[src/rtl/spi_draw_queue_pkg.sv]
// Shared definitions for the sprite draw queue and the renderer that drains it.
package spi_draw_queue_pkg;
    localparam logic [7:0] COMMAND_DRAW_SPRITE = 8'h21;
    localparam int         SPRITE_NUM          = 64;
    localparam int         SPRITE_SIZE         = 16;
    localparam int         DRAW_PAYLOAD_LEN    = 6;
    localparam int         SPRITE_ID_W         = $clog2(SPRITE_NUM);

    typedef struct packed {
        logic [SPRITE_ID_W-1:0] sprite;
        logic [15:0]            x;
        logic [15:0]            y;
        logic [7:0]             flags;
    } draw_entry_t;

    typedef enum logic {
        S_IDLE    = 1'b0,
        S_COLLECT = 1'b1
    } asm_state_t;
endpackage

[src/rtl/spi_draw_queue_fifo.sv]
// Synchronous FIFO of draw entries; a push into a full FIFO succeeds when a pop
// happens in the same cycle.
module draw_fifo
    import spi_draw_queue_pkg::*;
#(
    parameter int DEPTH = 16
) (
    input  logic                       clock,
    input  logic                       reset,
    input  logic                       push,
    input  draw_entry_t                wdata,
    input  logic                       pop,
    output draw_entry_t                head,
    output logic                       full,
    output logic                       empty,
    output logic [$clog2(DEPTH):0]     level
);
    localparam int AW = $clog2(DEPTH);
    localparam logic [AW:0] DEPTH_L = (AW+1)'(DEPTH);

    draw_entry_t   mem [DEPTH];
    logic [AW-1:0] wr_ptr;
    logic [AW-1:0] rd_ptr;
    logic          push_ok;
    logic          pop_ok;

    assign full    = (level == DEPTH_L);
    assign empty   = (level == '0);
    assign pop_ok  = pop && !empty;
    assign push_ok = push && (!full || pop_ok);
    assign head    = mem[rd_ptr];

    always_ff @(posedge clock) begin
        if (reset) begin
            wr_ptr <= '0;
            rd_ptr <= '0;
            level  <= '0;
            for (int i = 0; i < DEPTH; i++) mem[i] <= '0;
        end else begin
            if (push_ok) begin
                mem[wr_ptr] <= wdata;
                wr_ptr      <= wr_ptr + 1'b1;
            end
            if (pop_ok) rd_ptr <= rd_ptr + 1'b1;
            case ({push_ok, pop_ok})
                2'b10:   level <= level + 1'b1;
                2'b01:   level <= level - 1'b1;
                default: level <= level;
            endcase
        end
    end
endmodule

[src/rtl/spi_draw_queue.sv]
// Assembles 6-byte DRAW_SPRITE payloads into draw entries and queues them.
// Define DRAW_CLIP_EN to silently discard fully off-screen entries at commit.
module spi_draw_queue
    import spi_draw_queue_pkg::*;
#(
    parameter int QUEUE_DEPTH = 16,
    parameter int ID_W        = $clog2(SPRITE_NUM),
    parameter int SCREEN_W    = 640,
    parameter int SCREEN_H    = 480
) (
    input  logic                          clock,
    input  logic                          reset,
    input  logic                          in_valid,
    input  logic [7:0]                    in_cmd,
    input  logic [2:0]                    in_index,
    input  logic [7:0]                    in_data,
    input  logic                          in_abort,
    output logic                          out_valid,
    input  logic                          out_ready,
    output logic [ID_W-1:0]               out_sprite,
    output logic [15:0]                   out_x,
    output logic [15:0]                   out_y,
    output logic [7:0]                    out_flags,
    output logic [$clog2(QUEUE_DEPTH):0]  level,
    output logic [7:0]                    drop_count
);
    localparam logic [2:0] LAST_IDX = 3'(DRAW_PAYLOAD_LEN - 1);

    asm_state_t  state, state_n;
    logic [2:0]  expect_idx;
    logic [7:0]  id_r;
    logic [15:0] x_r;
    logic [15:0] y_r;

    logic        byte_ok, in_seq, commit, seq_drop, commit_drop;
    logic        bad_id, off_screen, clip_en, clipped, push, fifo_full, fifo_empty, pop;
    draw_entry_t entry, head;

    assign byte_ok = in_valid && (in_cmd == COMMAND_DRAW_SPRITE) && !in_abort;
    assign in_seq  = (state == S_IDLE) ? (in_index == 3'd0) : (in_index == expect_idx);

    always_ff @(posedge clock) begin
        if (reset) state <= S_IDLE;
        else       state <= state_n;
    end

    always_comb begin
        state_n = state;
        if (in_abort) begin
            state_n = S_IDLE;
        end else if (byte_ok) begin
            case (state)
                S_IDLE:    if (in_seq) state_n = S_COLLECT;
                S_COLLECT: if (!in_seq || in_index == LAST_IDX) state_n = S_IDLE;
                default:   state_n = S_IDLE;
            endcase
        end
    end

    always_comb begin
        commit   = byte_ok && state == S_COLLECT && in_seq && in_index == LAST_IDX;
        seq_drop = byte_ok && !in_seq;
    end

    // Partial-entry capture; flags arrive with the committing byte itself.
    always_ff @(posedge clock) begin
        if (reset) begin
            expect_idx <= '0;
            id_r       <= '0;
            x_r        <= '0;
            y_r        <= '0;
        end else if (byte_ok && in_seq) begin
            expect_idx <= in_index + 1'b1;
            case (in_index)
                3'd0:    id_r      <= in_data;
                3'd1:    x_r[15:8] <= in_data;
                3'd2:    x_r[7:0]  <= in_data;
                3'd3:    y_r[15:8] <= in_data;
                3'd4:    y_r[7:0]  <= in_data;
                default: ;
            endcase
        end
    end

`ifdef DRAW_CLIP_EN
    assign clip_en = 1'b1;
`else
    assign clip_en = 1'b0;
`endif

    assign off_screen = (int'($signed(x_r)) >= SCREEN_W) || (int'($signed(y_r)) >= SCREEN_H) ||
                        (int'($signed(x_r)) <= -SPRITE_SIZE) || (int'($signed(y_r)) <= -SPRITE_SIZE);
    assign bad_id      = (int'(id_r) >= SPRITE_NUM);
    assign clipped     = clip_en && off_screen;
    assign pop         = out_valid && out_ready;
    assign push        = commit && !bad_id && !clipped;
    assign commit_drop = commit && (bad_id || (!clipped && fifo_full && !pop));
    assign entry       = '{sprite: id_r[SPRITE_ID_W-1:0], x: x_r, y: y_r, flags: in_data};

    always_ff @(posedge clock) begin
        if (reset)                                           drop_count <= '0;
        else if ((seq_drop || commit_drop) && drop_count != 8'hFF) drop_count <= drop_count + 1'b1;
    end

    draw_fifo #(.DEPTH(QUEUE_DEPTH)) u_fifo (
        .clock (clock),
        .reset (reset),
        .push  (push),
        .wdata (entry),
        .pop   (pop),
        .head  (head),
        .full  (fifo_full),
        .empty (fifo_empty),
        .level (level)
    );

    assign out_valid  = !fifo_empty;
    assign out_sprite = ID_W'(head.sprite);
    assign out_x      = head.x;
    assign out_y      = head.y;
    assign out_flags  = head.flags;
endmodule
[config.mk]
export PLATFORM = asap7
export DESIGN_NAME = spi_draw_queue
export DESIGN_NICKNAME = d
export VERILOG_FILES = /design/src/rtl/spi_draw_queue_pkg.sv /design/src/rtl/spi_draw_queue_fifo.sv /design/src/rtl/spi_draw_queue.sv
export SDC_FILE = /design/constraint.sdc
export NUM_CORES = 1
export LEC_CHECK = 0
export ABC_AREA = 1
export BUFFER_PORTS_ARGS = -buffer_cell BUFx2_ASAP7_75t_R
export CAP_MARGIN = 30
export CORE_UTILIZATION = 63
export CORNER = WC
export CTS_CLUSTER_DIAMETER = 40
export DETAILED_ROUTE_END_ITERATION = 10
export PLACE_DENSITY = 0.82
export SLEW_MARGIN = 20
export SYNTH_ARGS = -nofsm -noshare
export SYNTH_HDL_FRONTEND = slang
export SYNTH_HIERARCHICAL = 1
export SYNTH_MINIMUM_KEEP_SIZE = 0
export SYNTH_SLANG_ARGS = --single-unit
[constraint.sdc]
# times in ps, capacitances in fF
create_clock -name clock -period 790 [get_ports clock]
set_input_delay 158 -clock clock [delete_from_list [all_inputs] [get_ports clock]]
set_output_delay 158 -clock clock [all_outputs]
set_load 0.5 [all_outputs]
[asap7_excerpts/config.mk]
# From asap7/config.mk (excerpt)
# A value set with ?= is a default, which the design's own settings replace.
export DONT_USE_CELLS          = *x1p*_ASAP7* *xp*_ASAP7*
export DONT_USE_CELLS          += SDF* ICG*
export PLACE_DENSITY ?= 0.60
export MIN_ROUTING_LAYER       ?= M2
export MIN_CLK_ROUTING_LAYER   ?= M4
export MAX_ROUTING_LAYER       ?= M7
[asap7_excerpts/tech.lef]
# From asap7/lef/asap7_tech_1x_201209.lef (excerpt)
LAYER M1
  TYPE ROUTING ;
  DIRECTION VERTICAL ;
  PITCH 0.036 ;
  WIDTH 0.018 ;
END M1
LAYER M2
  TYPE ROUTING ;
  DIRECTION HORIZONTAL ;
  WIDTH 0.018 ;
  PITCH 0.045 0.036 ;
END M2
LAYER M3
  TYPE ROUTING ;
  DIRECTION VERTICAL ;
  PITCH 0.036 ;
  WIDTH 0.018 ;
END M3
LAYER M4
  TYPE ROUTING ;
  DIRECTION HORIZONTAL ;
  PITCH 0.048 ;
  WIDTH 0.024 ;
END M4
LAYER M5
  TYPE ROUTING ;
  DIRECTION VERTICAL ;
  PITCH 0.048 ;
  WIDTH 0.024 ;
END M5
LAYER M6
  TYPE ROUTING ;
  DIRECTION HORIZONTAL ;
  PITCH 0.064 ;
  WIDTH 0.032 ;
END M6
LAYER M7
  TYPE ROUTING ;
  DIRECTION VERTICAL ;
  PITCH 0.064 ;
  WIDTH 0.032 ;
  TYPE ROUTING ;
  DIRECTION VERTICAL ;
END M7
# From asap7/lef/asap7sc7p5t_28_R_1x_220121a.lef (excerpt)
SITE asap7sc7p5t
  CLASS CORE ;
  SIZE 0.054 BY 0.270 ;
END asap7sc7p5t
[asap7_excerpts/setRC.tcl]
# From asap7/setRC.tcl (excerpt)
# kohm/um and fF/um, for estimates until the routed wires are extracted.
set_layer_rc -layer M2 -resistance 4.62311E-02 -capacitance 1.84542E-01
set_layer_rc -layer M3 -resistance 3.63251E-02 -capacitance 1.53955E-01
set_layer_rc -layer M4 -resistance 2.03083E-02 -capacitance 1.89434E-01
set_layer_rc -layer M5 -resistance 1.93005E-02 -capacitance 1.71593E-01
set_layer_rc -layer M6 -resistance 1.18619E-02 -capacitance 1.76146E-01
set_layer_rc -layer M7 -resistance 1.25311E-02 -capacitance 1.47030E-01
set_wire_rc -signal -resistance 3.23151E-02 -capacitance 1.73323E-01
set_wire_rc -clock -resistance 5.13971E-02 -capacitance 1.44549E-01
[asap7_excerpts/cells.lib]
/* An excerpt, not the whole library; the values are those that the flow read. It holds, for a
   selection of cell families, the type with the most total area after synthesis (run 1). It also
   covers part of the worst setup path after layout (run 1). Delay tables are given for some arcs of
   that path, cut to the rows and columns near its slews and loads. The other tables are samples,
   cut to their first index points. Units and nominal conditions, the same in each file, are given
   once. Other cells, attributes and tables are omitted. */
/* asap7/lib/NLDM/asap7sc7p5t_AO_RVT_SS_nldm_211120.lib.gz */
library (asap7sc7p5t_AO_RVT_SS_nldm_211120) {
  delay_model : table_lookup;
  capacitive_load_unit (1,ff);
  leakage_power_unit : "1pW";
  time_unit : "1ps";
  voltage_unit : "1V";
  input_threshold_pct_fall : 50;
  input_threshold_pct_rise : 50;
  nom_temperature : 100;
  nom_voltage : 0.63;
  output_threshold_pct_fall : 50;
  output_threshold_pct_rise : 50;
  slew_lower_threshold_pct_fall : 10;
  slew_lower_threshold_pct_rise : 10;
  slew_upper_threshold_pct_fall : 90;
  slew_upper_threshold_pct_rise : 90;
  operating_conditions (PVT_0P63V_100C) {
    process : 1;
    temperature : 100;
    voltage : 0.63;
  }
  lu_table_template (delay_template_7x7_x1) {
    variable_1 : input_net_transition;
    variable_2 : total_output_net_capacitance;
  }
  cell (AO21x1_ASAP7_75t_R) {
    area : 0.08748;
    leakage_power () {
      value : 1595.57;
    }
    pin (Y) {
      direction : output;
      function : "(A1 * A2) + (B)";
      timing () {
        related_pin : "A2";
        timing_sense : positive_unate;
        timing_type : combinational;
        cell_fall (delay_template_7x7_x1) {
          index_1 ("40, 80");
          index_2 ("0.72, 1.44, 2.88");
          values ( \
            "38.4522, 42.9665, 50.8931", \
            "46.2973, 51.1757, 59.4184" \
          );
        }
      }
    }
    pin (A1) {
      direction : input;
      capacitance : 0.514506;
    }
    pin (A2) {
      direction : input;
      capacitance : 0.528252;
    }
    pin (B) {
      direction : input;
      capacitance : 0.529141;
    }
  }
}
/* asap7/lib/NLDM/asap7sc7p5t_INVBUF_RVT_SS_nldm_220122.lib.gz */
library (asap7sc7p5t_INVBUF_RVT_SS_nldm_211120) {
  lu_table_template (delay_template_7x7_x1) {
    variable_1 : input_net_transition;
    variable_2 : total_output_net_capacitance;
  }
  cell (BUFx2_ASAP7_75t_R) {
    area : 0.0729;
    pin (Y) {
      direction : output;
      function : "A";
      timing () {
        related_pin : "A";
        timing_sense : positive_unate;
        timing_type : combinational;
        cell_rise (delay_template_7x7_x1) {
          index_1 ("40, 80");
          index_2 ("1.44, 2.88, 5.76");
          values ( \
            "36.702, 41.9959, 51.6744", \
            "46.8935, 52.3365, 62.1418" \
          );
        }
      }
    }
    pin (A) {
      direction : input;
      capacitance : 0.5065;
    }
  }
}
/* asap7/lib/NLDM/asap7sc7p5t_OA_RVT_SS_nldm_211120.lib.gz */
library (asap7sc7p5t_OA_RVT_SS_nldm_211120) {
  cell (OAI22x1_ASAP7_75t_R) {
    area : 0.1458;
    leakage_power () {
      value : 2409.13;
    }
    pin (Y) {
      direction : output;
      function : "(!A1 * !A2) + (!B1 * !B2)";
    }
    pin (A1) {
      direction : input;
      capacitance : 0.986373;
    }
    pin (A2) {
      direction : input;
      capacitance : 1.12479;
    }
    pin (B1) {
      direction : input;
      capacitance : 0.900174;
    }
    pin (B2) {
      direction : input;
      capacitance : 1.03847;
    }
  }
}
/* asap7/lib/NLDM/asap7sc7p5t_SEQ_RVT_SS_nldm_220123.lib */
library (asap7sc7p5t_SEQ_RVT_SS_nldm_220123) {
  lu_table_template (delay_template_7x7) {
    variable_1 : input_net_transition;
    variable_2 : total_output_net_capacitance;
  }
  power_lut_template (passive_power_template_7x1) {
    variable_1 : input_transition_time;
  }
  cell (DFFHQNx1_ASAP7_75t_R) {
    area : 0.2916;
    leakage_power () {
      value : 3148.24;
    }
    pin (QN) {
      direction : output;
      function : "IQN";
    }
    pin (CLK) {
      direction : input;
      capacitance : 0.446638;
      internal_power () {
        when : "(!D * !QN)";
        fall_power (passive_power_template_7x1) {
          index_1 ("5, 10");
          values ( \
            "0.451302, 0.449199" \
          );
        }
      }
    }
    pin (D) {
      direction : input;
      capacitance : 0.524726;
    }
    ff (IQN,IQNN) {
      clocked_on : "CLK";
      next_state : "!D";
    }
  }
  cell (DFFHQNx3_ASAP7_75t_R) {
    area : 0.32076;
    pin (QN) {
      direction : output;
      function : "IQN";
      timing () {
        related_pin : "CLK";
        timing_sense : non_unate;
        timing_type : rising_edge;
        cell_fall (delay_template_7x7) {
          index_1 ("20, 40");
          index_2 ("5.76, 11.52");
          values ( \
            "127.128, 145.661", \
            "134.066, 152.595" \
          );
        }
      }
    }
    pin (CLK) {
      direction : input;
      capacitance : 0.447474;
    }
    pin (D) {
      direction : input;
      capacitance : 0.52504;
    }
    ff (IQN,IQNN) {
      clocked_on : "CLK";
      next_state : "!D";
    }
  }
}
/* asap7/lib/NLDM/asap7sc7p5t_SIMPLE_RVT_SS_nldm_211120.lib.gz */
library (asap7sc7p5t_SIMPLE_RVT_SS_nldm_211120) {
  lu_table_template (delay_template_7x7_x1) {
    variable_1 : input_net_transition;
    variable_2 : total_output_net_capacitance;
  }
  cell (AND2x2_ASAP7_75t_R) {
    area : 0.08748;
    pin (Y) {
      direction : output;
      function : "(A * B)";
      timing () {
        related_pin : "A";
        timing_sense : positive_unate;
        timing_type : combinational;
        cell_fall (delay_template_7x7_x1) {
          index_1 ("10, 20, 40");
          index_2 ("1.44, 2.88");
          values ( \
            "31.3607, 36.1011", \
            "34.9035, 39.6551", \
            "42.3114, 47.0452" \
          );
        }
      }
    }
    pin (A) {
      direction : input;
      capacitance : 0.447496;
    }
    pin (B) {
      direction : input;
      capacitance : 0.490388;
    }
  }
  cell (NAND2x1_ASAP7_75t_R) {
    area : 0.08748;
    leakage_power () {
      value : 1019.9;
    }
    pin (Y) {
      direction : output;
      function : "(!A) + (!B)";
      timing () {
        related_pin : "B";
        timing_sense : negative_unate;
        timing_type : combinational;
        cell_fall (delay_template_7x7_x1) {
          index_1 ("40, 80, 160");
          index_2 ("0.72, 1.44");
          values ( \
            "17.6222, 22.6604", \
            "22.5577, 29.4689", \
            "28.3729, 38.0318" \
          );
        }
      }
    }
    pin (A) {
      direction : input;
      capacitance : 0.924899;
    }
    pin (B) {
      direction : input;
      capacitance : 0.924444;
    }
  }
}
# ---- Cells and area after synthesis (run 1), for the excerpt's cell types
# lib_cell n area_um2
set synth_cell_usage {}
lappend synth_cell_usage {DFFHQNx1 805 234.738}
lappend synth_cell_usage {OAI22x1 552 80.482}
lappend synth_cell_usage {AO21x1 698 61.061}
lappend synth_cell_usage {NAND2x1 422 36.917}
lappend synth_cell_usage {BUFx2 236 17.204}
lappend synth_cell_usage {AND2x2 64 5.599}
lappend synth_cell_usage {{types not in the excerpt (31)} 1240 129.922}
lappend synth_cell_usage {total 4017 565.923}

# ---- Cell delays on the worst setup path of the routed design (run 1)
# With extracted wires. A load is pins plus wire; the timer also models wire resistance, so a delay can differ from the table's value at that load.
dict set report layout_path_start {
  path_kind {flip-flop to output port}
  launch_clock_arrival_ps 143.1
}
# lib_cell arc edges wire_delay_in_ps input_slew_ps fanout load_fF arc_delay_ps
set layout_path_arcs {}
lappend layout_path_arcs {DFFHQNx3 CLK->QN rise->fall 0.0 24.7 4 7.36 133.1}
lappend layout_path_arcs {BUFx6f A->Y fall->fall 1.5 72.6 8 12.27 53.5}
lappend layout_path_arcs {BUFx3 A->Y fall->fall 1.1 31.0 23 19.14 63.1}
lappend layout_path_arcs {AO21x1 A2->Y fall->fall 0.5 76.5 1 0.61 44.9}
lappend layout_path_arcs {AO21x1 B->Y fall->fall 0.0 15.8 1 0.48 32.4}
lappend layout_path_arcs {AND2x2 A->Y fall->fall 0.0 13.3 1 1.33 32.1}
lappend layout_path_arcs {AOI21x1 A2->Y fall->rise 0.2 14.8 1 1.17 20.4}
lappend layout_path_arcs {NAND2x1 B->Y rise->fall 0.1 57.2 1 1.03 22.2}
lappend layout_path_arcs {NAND2x1 A->Y fall->rise 0.0 24.6 1 3.52 40.0}
lappend layout_path_arcs {BUFx2 A->Y rise->rise 1.3 62.4 1 0.93 40.5}
dict set report layout_capture {
  arrival_ps 630.2
  t_required_ps 632.0
  path_slack_ps 1.8
}

==> results.py, run 1 <==
metrics = {
    "drt": {
        "vias": 37887,
        "wl_per_cell_um": 3.057,
        "drc_errors": 0,
        "routed_wl_um": 12960,
        "vias_per_cell": 8.936,
        "m2Wirelength_um": 4438,
        "detail_route.first_pass.iterations": 6,
        "ant_nets": 0,
        "dr_wl_m3_um": 6501,
        "m4WireLength_um": 1854,
        "drt_iter0_markers": 875,
    },
    "global_routing": {
        "grtUsageTotal": 0.1473,
        "grt_max_degree": 78,
        "grt_pass1_vias": 33254,
        "grt_pass1_wl_um": 19250,
        "grt_overflow": 0,
    },
    "synthesis": {
        "synth_cell_types": 37,
        "syn_nets": 4043,
        "yosys.area.top_type": "DFFHQNx1",
        "ys_top_cells_by_area": "DFFHQNx1 41%, OAI22x1 14%, AO21x1 11%, NAND2x1 6.5%, NAND3x1 5.6%",
        "synth_seq_area_share": 0.4148,
        "ys_seq_elements": 805,
        "netlist_area_um2": 565.9,
        "syn_inst": 4017,
        "syn_avg_cell_area_um2": 0.1409,
        "ys_warn_count": 33,
        "synth_top_area_frac": 0.4148,
    },
    "floorplanning": {
        "dieArea_mm2": 0.001022,
        "die_h_um": 31.97,
        "initial_utilization": 0.6369,
        "die_width_um": 31.97,
        "core_um2": 888.5,
        "rows": 110,
        "pin_count": 84,
    },
    "worst_setup_path": {
        "r2r_start": "expect_idx[2]$_SDFFE_PP0P_",
        "reg2reg_setup_slack_ps": 100,
        "crit_path_max_fanout": 23,
        "crit_type": "register to output port",
        "worstSetupStartpointType": "register",
        "critical-path-max-stage-delay_ps": 133,
        "path_buf_inv": 3,
        "ff2ff_path_depth": 13,
        "cp-end-kind": "output port",
        "crit_required_ps": 632,
        "crit_slowest_cell": "DFFHQNx3",
        "arrival_ps": 630,
        "r2r_end": "u_fifo/mem[13][13]$_SDFFCE_PN0P_",
        "critPathTopFamily": "buffers and inverters",
        "cp_cell_sequence": "BUFx6f -> BUFx3 -> AO21x1 -> AO21x1 -> AND2x2 -> AOI21x1 -> NAND2x1 -> NAND2x1 -> BUFx2",
    },
    "final_layout": {
        "multiInputGateArea_um2": 281.3,
        "fill_cells": 4302,
        "nNetsFinal": 3955,
        "fin_area_um2": 584.6,
        "n_antenna_cell": 0,
        "syn_to_final_growth_pct": 3.298,
        "layout-drive-gt1-share": 0.1370,
        "regArea_um2": 234.9,
    },
    "power": {
        "p_sw_frac": 0.2155,
        "seqPwrFrac": 0.557,
        "power_density_mw_per_mm2": 2923,
        "p_leak_nw": 7618,
        "p_comb_frac": 0.032,
        "power.share.clock": 0.410,
        "internal_power_w": 0.001333,
        "p_sw_w": 0.0003684,
        "peakVddDrop_v": 0.001744,
        "finalPower_w": 0.001709,
    },
    "cts": {
        "tritoncts": "done",
        "numCtsBuffers": 44,
        "clock-root-buffer": "BUFx8",
        "numClockSinks": 805,
        "clk_path_buf_depth": 3,
        "path_clk_slew_ps": 25,
        "cts_max_level": 2,
        "clk_latency_ps": 146,
    },
    "placed_design": {
        "gp_congestion": 0.5847,
        "place_ws_ps": 23.59,
        "place_area_um2": 560.3,
        "dp_hpwl_um": 7915,
        "io_buffers": 83,
    },
    "job": {
        "drv_cap": 0,
    },
    "timing": {
        "fin_crit_ps": 788.2,
        "max_freq_mhz": 1269,
        "finalSetupViolCount": 0,
        "hold-worst-slack_ps": 54.54,
        "rsz0062_at_grt": "yes",
        "finalHoldViolCount": 0,
        "tightest_slew_ps": 255.7,
        "slew_headroom": 0.2008,
        "fin_ws_ps": 1.768,
        "min_period_over_period": 0.9978,
        "slew_viol_final": 0,
        "fin_skew_ps": 17.15,
    },
    "status": {
        "status": "finished clean",
    },
    "min_path": {
        "min_to": "state$_SDFFE_PP0P_",
        "holdPathStages": 3,
        "hold_path_class": "input pin to register",
        "worstHoldStart": "in_abort",
    },
}
-- worst max-delay path by stage --
stage / startpoint / end / slack, ps / cells after the start
6_report: register / out_sprite[1] / 2 / 9
5_1_grt: register / out_x[11] / -10 / 10
4_1_cts: register / out_sprite[3] / 2 / 10
3_5_place_dp: in_index[1] / u_fifo/mem[15][30]$_SDFFCE_PN0P_ / 24 / 16
3_3_place_gp: in_index[1] / u_fifo/level[3]$_SDFFE_PP0P_ / 30 / 17
2_1_floorplan: in_index[1] / u_fifo/level[3]$_SDFFE_PP0P_ / 38 / 17
-- sequential cells by signal (all words and copies together) (netlist names), 3 cells and up, named ones only --
name           count
drop_count         8
expect_idx         3
id_r               8
u_fifo/level       5
u_fifo/mem       736
u_fifo/rd_ptr      4
u_fifo/wr_ptr      4
x_r               16
y_r               16
-- cells in the final DEF (no fill, tap or decap), types with 55 or more instances in the layout --
master	instances
AND2x2	64
DFFHQNx1	801
OAI22x1	552
AOI21x1	208
BUFx6f	55
BUFx2	132
NAND2x1	422
OAI21x1	87
AO21x1	698
INVx1	308
AND3x1	56
NAND3x1	199
OA21x2	76
-- final cells by class --
| type | count | area share |
|---|---|---|
| well taps | 276 | 0.01377 |
| multi-input cells | 2500 | 0.4812 |
| clock inverters | 3 | 0.0008979 |
| repair inverters | 2 | 0.0002993 |
| flip-flops and latches | 805 | 0.4017 |
| inverters | 321 | 0.02499 |
| clock buffers | 78 | 0.03140 |
| repair buffers | 255 | 0.04572 |
-- metal layers --
layer / GRT usage / vias up / share of wire
M4: 0.03583 / 184 / 0.14
M5: 0.01480 / 2 / 0.013
M2: 0.3553 / 21129 / 0.34
M7: 0 / - / 0
M6: 0 / 0 / 0
M3: 0.3086 / 2870 / 0.50
M1: - / 13702 / -
-- Yosys cell counts, drive strengths merged --
library cell  number
OA21              76
OR4                1
AOI21            208
OAI21             87
XNOR2              2
AO21             698
XOR2              10
OAI22            552
AND2              65
NAND3            209
INV              321
NOR3               5
AO31              12
FA                 2
AOI211             1
AND3              56
NAND2            430
BUF              391
OR3               48
OA211              1
OR2                2
NOR2              35
DFFHQN           805
-- power groups by stage --
| stage | Clock, W | Sequential [W] | Combinational (W) |
|---|---|---|---|
| floorplan | 0 | 0.000986 | 0.0000441 |
| global placement | 0 | 0.000986 | 0.0000534 |
| detailed placement | 0 | 0.000986 | 0.0000536 |
| CTS | 0.000698 | 0.000953 | 0.0000536 |
| global route | 0.000726 | 0.000952 | 0.0000557 |
| finish | 0.000701 | 0.000953 | 0.0000550 |
-- per-stage QoR --
stage               TNS (ps)  instances    util
CTS                        0       4213  0.6526
finish                     0       4240  0.6579
global route          -84.56       4240  0.6579
global placement           0       4122  0.6295
floorplan                  0       4017       -
detailed placement         0       4128  0.6306
-- worst min-delay path, stage by stage --
cell,delay [ps]
BUFx2,23
INVx1,14
AND3x1,24
-- logic make-up (layout without fill, tap and decap cells) --
group	after synthesis	in the layout	synth area share
XOR/XNOR	12	12	0.003427
buffers and inverters	712	659	0.08816
adder cells (fa/ha/maj)	2	2	0.0007214
AND/OR/NAND/NOR	851	851	0.1628
flip-flops	805	805	0.4148
AO/OA/AOI/OAI	1635	1635	0.3301
-- repair_timing --
item / in CTS / in global routing
gates resized for setup: 14 / 38
pin swaps: 0 / 1
cloned: 1 / 2
setup buffers: 3 / 1
setup endpoints to repair: 43 / 45
hold buffers: 0 / 0
Power figures use the tool's default switching activity.
==> run 2: changes to the inputs <==
--- a/config.mk
+++ b/config.mk
@@ -9,9 +9,9 @@
 export BUFFER_PORTS_ARGS = -buffer_cell BUFx2_ASAP7_75t_R
 export CAP_MARGIN = 30
-export CORE_UTILIZATION = 63
+export CORE_UTILIZATION = 60
 export CORNER = WC
 export CTS_CLUSTER_DIAMETER = 40
 export DETAILED_ROUTE_END_ITERATION = 10
-export PLACE_DENSITY = 0.82
+export PLACE_DENSITY = 0.79
 export SLEW_MARGIN = 20
 export SYNTH_ARGS = -nofsm -noshare
==> constraint.sdc (replaced) <==
# times in ps, capacitances in fF
create_clock -name clock -period 790 [get_ports clock]
set_input_delay 158 -clock clock [delete_from_list [all_inputs] [get_ports clock]]
set_output_delay 158 -clock clock [all_outputs]
set_load 1 [all_outputs]
==> results.py, run 2 (same netlist as run 1, synthesis figures left out) <==
metrics = {
    "status": {
        "status": "finished clean",
    },
    "global_routing": {
        "grt_pass1_vias": 33541,
        "grt_overflow": 0,
        "grtUsageTotal": 0.1440,
        "grt_max_degree": 93,
        "grt_pass1_wl_um": 19630,
    },
    "worst_setup_path": {
        "ff2ff_path_depth": 14,
        "critical-path-max-stage-delay_ps": 117,
        "cp-end-kind": "output port",
        "r2r_start": "state$_SDFFE_PP0P_",
        "arrival_ps": 626,
        "r2r_end": "u_fifo/mem[15][15]$_SDFFCE_PN0P_",
        "cp_cell_sequence": "BUFx12f -> BUFx24 -> AO21x1 -> AO21x1 -> NAND2x1 -> NAND2x1 -> AO21x1 -> NAND2x1 -> BUFx2",
        "worstSetupStartpointType": "register",
        "reg2reg_setup_slack_ps": 83,
        "crit_path_max_fanout": 92,
        "crit_slowest_cell": "DFFHQNx3",
        "crit_required_ps": 632,
        "crit_type": "register to output port",
    },
    "final_layout": {
        "fill_cells": 4531,
        "largest_reg_flops": 736,
        "finalNonFillerCells": 4256,
        "reg_top3": "u_fifo/mem x736, x_r x16, y_r x16",
        "syn_to_final_growth_pct": 3.614,
        "post-route-util": 0.6266,
        "top_register": "u_fifo/mem",
        "layout_commonest_cell": "DFFHQNx1",
        "most-common-layout-cells": "801 x DFFHQNx1, 698 x AO21x1, 552 x OAI22x1",
        "n_antenna_cell": 0,
        "nNetsFinal": 3965,
        "layout-drive-gt1-share": 0.1392,
    },
    "job": {
        "drv_cap": 0,
    },
    "timing": {
        "hold-worst-slack_ps": 53.23,
        "slew_headroom": 0.2114,
        "rsz0062_at_grt": "yes",
        "fin_skew_ps": 16.05,
        "finalHoldViolCount": 0,
        "fin_crit_ps": 784.4,
        "slew_viol_final": 0,
        "max_freq_mhz": 1275,
        "fin_ws_ps": 5.583,
        "tightest_slew_ps": 252.4,
        "min_period_over_period": 0.9929,
        "finalSetupViolCount": 0,
    },
    "drt": {
        "ant_nets": 0,
        "dr_wl_m3_um": 6448,
        "wl_per_cell_um": 3.106,
        "routed_wl_um": 13220,
        "m4WireLength_um": 1913,
        "vias_per_cell": 8.974,
        "drc_errors": 0,
        "detail_route.first_pass.iterations": 7,
        "top_layer": "M6",
        "vias": 38194,
        "drt_iter0_markers": 870,
        "m2Wirelength_um": 4636,
    },
    "cts": {
        "numCtsBuffers": 44,
        "numClockSinks": 805,
        "path_clk_slew_ps": 25,
        "clk_latency_ps": 143,
        "clock-root-buffer": "BUFx8",
        "tritoncts": "done",
        "cts_max_level": 2,
        "clk_path_buf_depth": 3,
    },
    "min_path": {
        "min_to": "state$_SDFFE_PP0P_",
        "holdPathStages": 3,
        "worstHoldStart": "in_abort",
        "hold_path_class": "input pin to register",
    },
    "floorplanning": {
        "initial_utilization": 0.6047,
        "rows": 113,
        "die_width_um": 32.71,
        "pin_count": 84,
        "die_h_um": 32.71,
        "dieArea_mm2": 0.001070,
        "core_um2": 935.8,
    },
    "placed_design": {
        "place_ws_ps": 23.47,
        "io_buffers": 83,
        "gp_congestion": 0.5779,
        "post-place-cells": 4140,
        "dp_hpwl_um": 7909,
    },
    "power": {
        "peakVddDrop_v": 0.001593,
        "power_density_mw_per_mm2": 2948,
        "finalPower_w": 0.001728,
        "p_leak_nw": 7639,
    },
}
[run 2: cell types whose count changed in the layout (fill, tap and decap cells not counted), moves of 4 or more]
cell,change
BUFx4f,-7
BUFx6f,+5
BUFx24,+4
BUFx5,+5
INVx3,+6
BUFx10,-5
[run 2: worst max-delay path by stage]
stage | to | slack, ps | cells past startpoint
after global placement | u_fifo/mem[11][24]$_SDFFCE_PN0P_ | 33 | 15
final | out_x[8] | 6 | 9
after detailed placement | u_fifo/mem[11][25]$_SDFFCE_PN0P_ | 23 | 15
after CTS | out_y[7] | 0.7 | 9
after global routing | out_sprite[1] | -6 | 9
after floorplan | u_fifo/level[3]$_SDFFE_PP0P_ | 37 | 17
[run 2: power breakdown]
group           switching, W  leakage [nW]  internal (W)
sequential     0.00000000271          2020      0.000951
clock               0.000334           408      0.000386
combinational      0.0000423          5220    0.00000818
[run 2: what timing repair did]
item                       CTS  global route
hold buffers                 0             0
resized for setup           14            33
setup buffers                3             2
pin swaps                    0             4
gates cloned                 1             1
setup endpoints to repair   46            40
[run 2: final cells by class]
type / instances / area [um^2] / area share
timing repair buffer: 265 / 27.50 / 0.04689
sequential: 805 / 234.9 / 0.4005
inverter: 321 / 14.57 / 0.02484
timing repair inverter: 2 / 0.2041 / 0.0003481
clock buffer: 68 / 18.25 / 0.03113
tap: 283 / 8.252 / 0.01407
clock inverter: 12 / 1.458 / 0.002486
multi-input combinational: 2500 / 281.3 / 0.4797
[run 2: metal layers]
layer,global-route usage,vias to the layer above
M7,0,-
M6,0,0
M5,0.01649,10
M4,0.03585,230
M3,0.2954,2940
M2,0.3524,21293
M1,-,13721
[run 2: worst max-delay path, delay by kind of cell, from the launching register on]
family / cells / cell delay [ps]
DFF: 1 / 117
and+or+nand+nor: 3 / 54
buffers and inverters: 3 / 122
AOI/OAI and AO/OA: 3 / 132
[run 2: through the flow]
step	cell area, um^2	setup TNS, ps
CTS	580.9	0
floorplan	565.9	0
detailed placement	560.6	0
finish	586.4	0
global route	586.4	-24.30
global placement	559.6	0
==> run 3: changes to the inputs <==
- REMOVE_ABC_BUFFERS: default -> 1
- SYNTH_HIERARCHICAL: 1 -> default
- SYNTH_MINIMUM_KEEP_SIZE: 0 -> default
==> results.py, run 3 <==
metrics = {
    "cts": {
        "numClockSinks": 805,
        "clk_path_buf_depth": 3,
        "path_clk_slew_ps": 25,
        "clock-root-buffer": "BUFx8",
        "numCtsBuffers": 44,
        "cts_max_level": 2,
        "clk_latency_ps": 145,
        "hold_buffers": 0,
        "tritoncts": "done",
    },
    "floorplanning": {
        "die_h_um": 31.28,
        "die_width_um": 31.28,
        "rows": 108,
        "pin_count": 84,
        "initial_utilization": 0.6037,
        "core_um2": 851.9,
        "dieArea_um2": 978.2,
    },
    "drt": {
        "m4WireLength_um": 2142,
        "vias": 35668,
        "ant_nets": 0,
        "m2Wirelength_um": 4208,
        "vias_per_cell": 10.09,
        "wl_per_cell_um": 3.707,
        "dr_wl_m3_um": 6415,
        "routed_wl_um": 13110,
        "drt_iter0_markers": 893,
        "detail_route.first_pass.iterations": 6,
        "drc_errors": 0,
    },
    "placed_design": {
        "dp_hpwl_um": 7438,
        "gp_congestion": 0.5855,
        "place_area_um2": 506.9,
        "io_buffers": 83,
    },
    "final_layout": {
        "layout-drive-gt1-share": 0.1327,
        "post-route-util": 0.6236,
        "layout_commonest_cell": "DFFHQNx1",
        "nNetsFinal": 3260,
        "most-common-layout-cells": "801 x DFFHQNx1, 736 x OAI22x1, 523 x AO21x1",
        "largest_reg_flops": 736,
        "top_register": "u_fifo.mem",
        "n_antenna_cell": 0,
        "syn_to_final_growth_pct": 3.300,
        "reg_top3": "u_fifo.mem x736, x_r x16, y_r x16",
        "fin_area_um2": 531.2,
    },
    "synthesis": {
        "syn_inst": 3369,
        "yosys.area.top_type": "DFFHQNx1",
        "ys.flop_type": "DFFHQNx1",
        "syn_avg_cell_area_um2": 0.1526,
        "ys_warn_count": 1,
        "async_flop_share": 0,
        "synth_common_cells": "805 x DFFHQNx1, 736 x OAI22x1, 527 x AO21x1, 333 x BUFx2, 308 x AOI21x1",
        "synth_top_area_frac": 0.4565,
        "ys_seq_elements": 805,
        "yosysMostFrequentCell": "DFFHQNx1",
        "ys_top_cells_by_area": "DFFHQNx1 46%, OAI22x1 21%, AO21x1 9.0%, AOI21x1 7.0%, BUFx2 4.7%",
        "netlist_area_um2": 514.3,
        "synth_seq_area_share": 0.4565,
        "synth_cell_types": 33,
    },
    "worst_setup_path": {
        "crit_required_ps": 632,
        "worstSetupStartpointType": "register",
        "r2r_start": "u_fifo.level[2]$_SDFFE_PP0P_",
        "cp-end-kind": "output port",
        "crit_path_max_fanout": 57,
        "arrival_ps": 627,
        "crit_type": "register to output port",
    },
    "timing": {
        "slew_headroom": 0.1807,
        "max_freq_mhz": 1274,
        "finalSetupViolCount": 0,
        "fin_skew_ps": 16.76,
        "setup_tns_ps": 0,
        "tightest_slew_ps": 262.2,
        "min_period_over_period": 0.9937,
        "finalHoldViolCount": 0,
        "slew_viol_final": 0,
        "fin_crit_ps": 785.0,
    },
    "power": {
        "peakVddDrop_v": 0.001985,
        "p_leak_nw": 6511,
        "power_density_mw_per_mm2": 4292,
        "finalPower_w": 0.002280,
    },
    "global_routing": {
        "grt_pass1_vias": 31610,
        "grtUsageTotal": 0.1559,
        "grt_overflow": 0,
        "grt_max_degree": 91,
        "grt_pass1_wl_um": 19070,
    },
    "job": {
        "drv_cap": 0,
    },
    "min_path": {
        "hold_path_class": "input pin to register",
        "worstHoldStart": "in_abort",
    },
    "status": {
        "status": "finished clean",
    },
}
## run 3: worst max-delay path: stages, from the launching register on
cell and delay, ps:
DFFHQNx3 112, BUFx12f 41, BUFx6f 30, BUFx12f 30
AO21x1 60, AO21x1 36, AND3x1 31, NOR2x1 17
AO32x1 47, BUFx3 31
## run 3: cell type report
type                            count  area, um^2
Clock buffer                       69       16.99
Clock inverter                      6      0.7727
Fill cell                        3823       320.6
Inverter                           59       2.916
Multi-Input combinational cell   2057       239.5
Sequential cell                   805       234.9
Tap cell                          271       7.902
Timing Repair Buffer              266       28.12
Timing Repair inverter              2      0.1750
## run 3: metal layers
layer	global-route usage	vias to the layer above	share of wire
M6	0.00006403	2	0.00015
M3	0.3195	3407	0.49
M2	0.3716	19850	0.32
M7	0.0006861	-	0.00046
M4	0.04396	322	0.16
M5	0.02426	6	0.025
M1	-	12081	-
## run 3: path summary, 6_finish.rpt
kind                                 endpoint  slack [ps]  depth (start not counted)
max                                  out_x[7]           5                          9
max reg2reg   u_fifo.mem[2][14]$_SDFFCE_PN0P_         126                         11
min reg2reg  u_fifo.mem[15][17]$_SDFFCE_PN0P_          76                          1
min                        state$_SDFFE_PP0P_          62                          3
## run 3: what timing repair did
item                                    CTS  global route
endpoints found under the setup margin   46            46
setup buffers                             2             9
gates resized for setup                  35            52
pin swaps                                 0             5
endpoints found under the hold margin     0             0
gates cloned                              0             5
## run 3: metrics by stage
step / hold WS (ps) / worst slack, ps / std cells
floorplan: 73.96 / -4026 / 2921
CTS: 58.29 / -6.986 / 3513
global placement: 75.26 / 89.91 / 3436
finish: 62.21 / 4.973 / 3535
global route: 55.79 / -6.333 / 3535
detailed placement: 76.18 / 81.99 / 3436
## run 3: kinds of logic after synthesis
group                      after synthesis  synth area share
AOI/OAI and AO/OA                     1664            0.3890
xor gates and xnor gates                 9          0.002807
adders and majority gates                1         0.0003969
buffers and inverters                  507           0.07794
DFF                                    805            0.4565
and+or+nand+nor                        383           0.07340
## run 3: power by group
group	switching [W]	internal, W	leakage [nW]
clock	0.000323	0.000351	369
sequential	0.00000400	0.000959	2020
combinational	0.000361	0.000276	4120
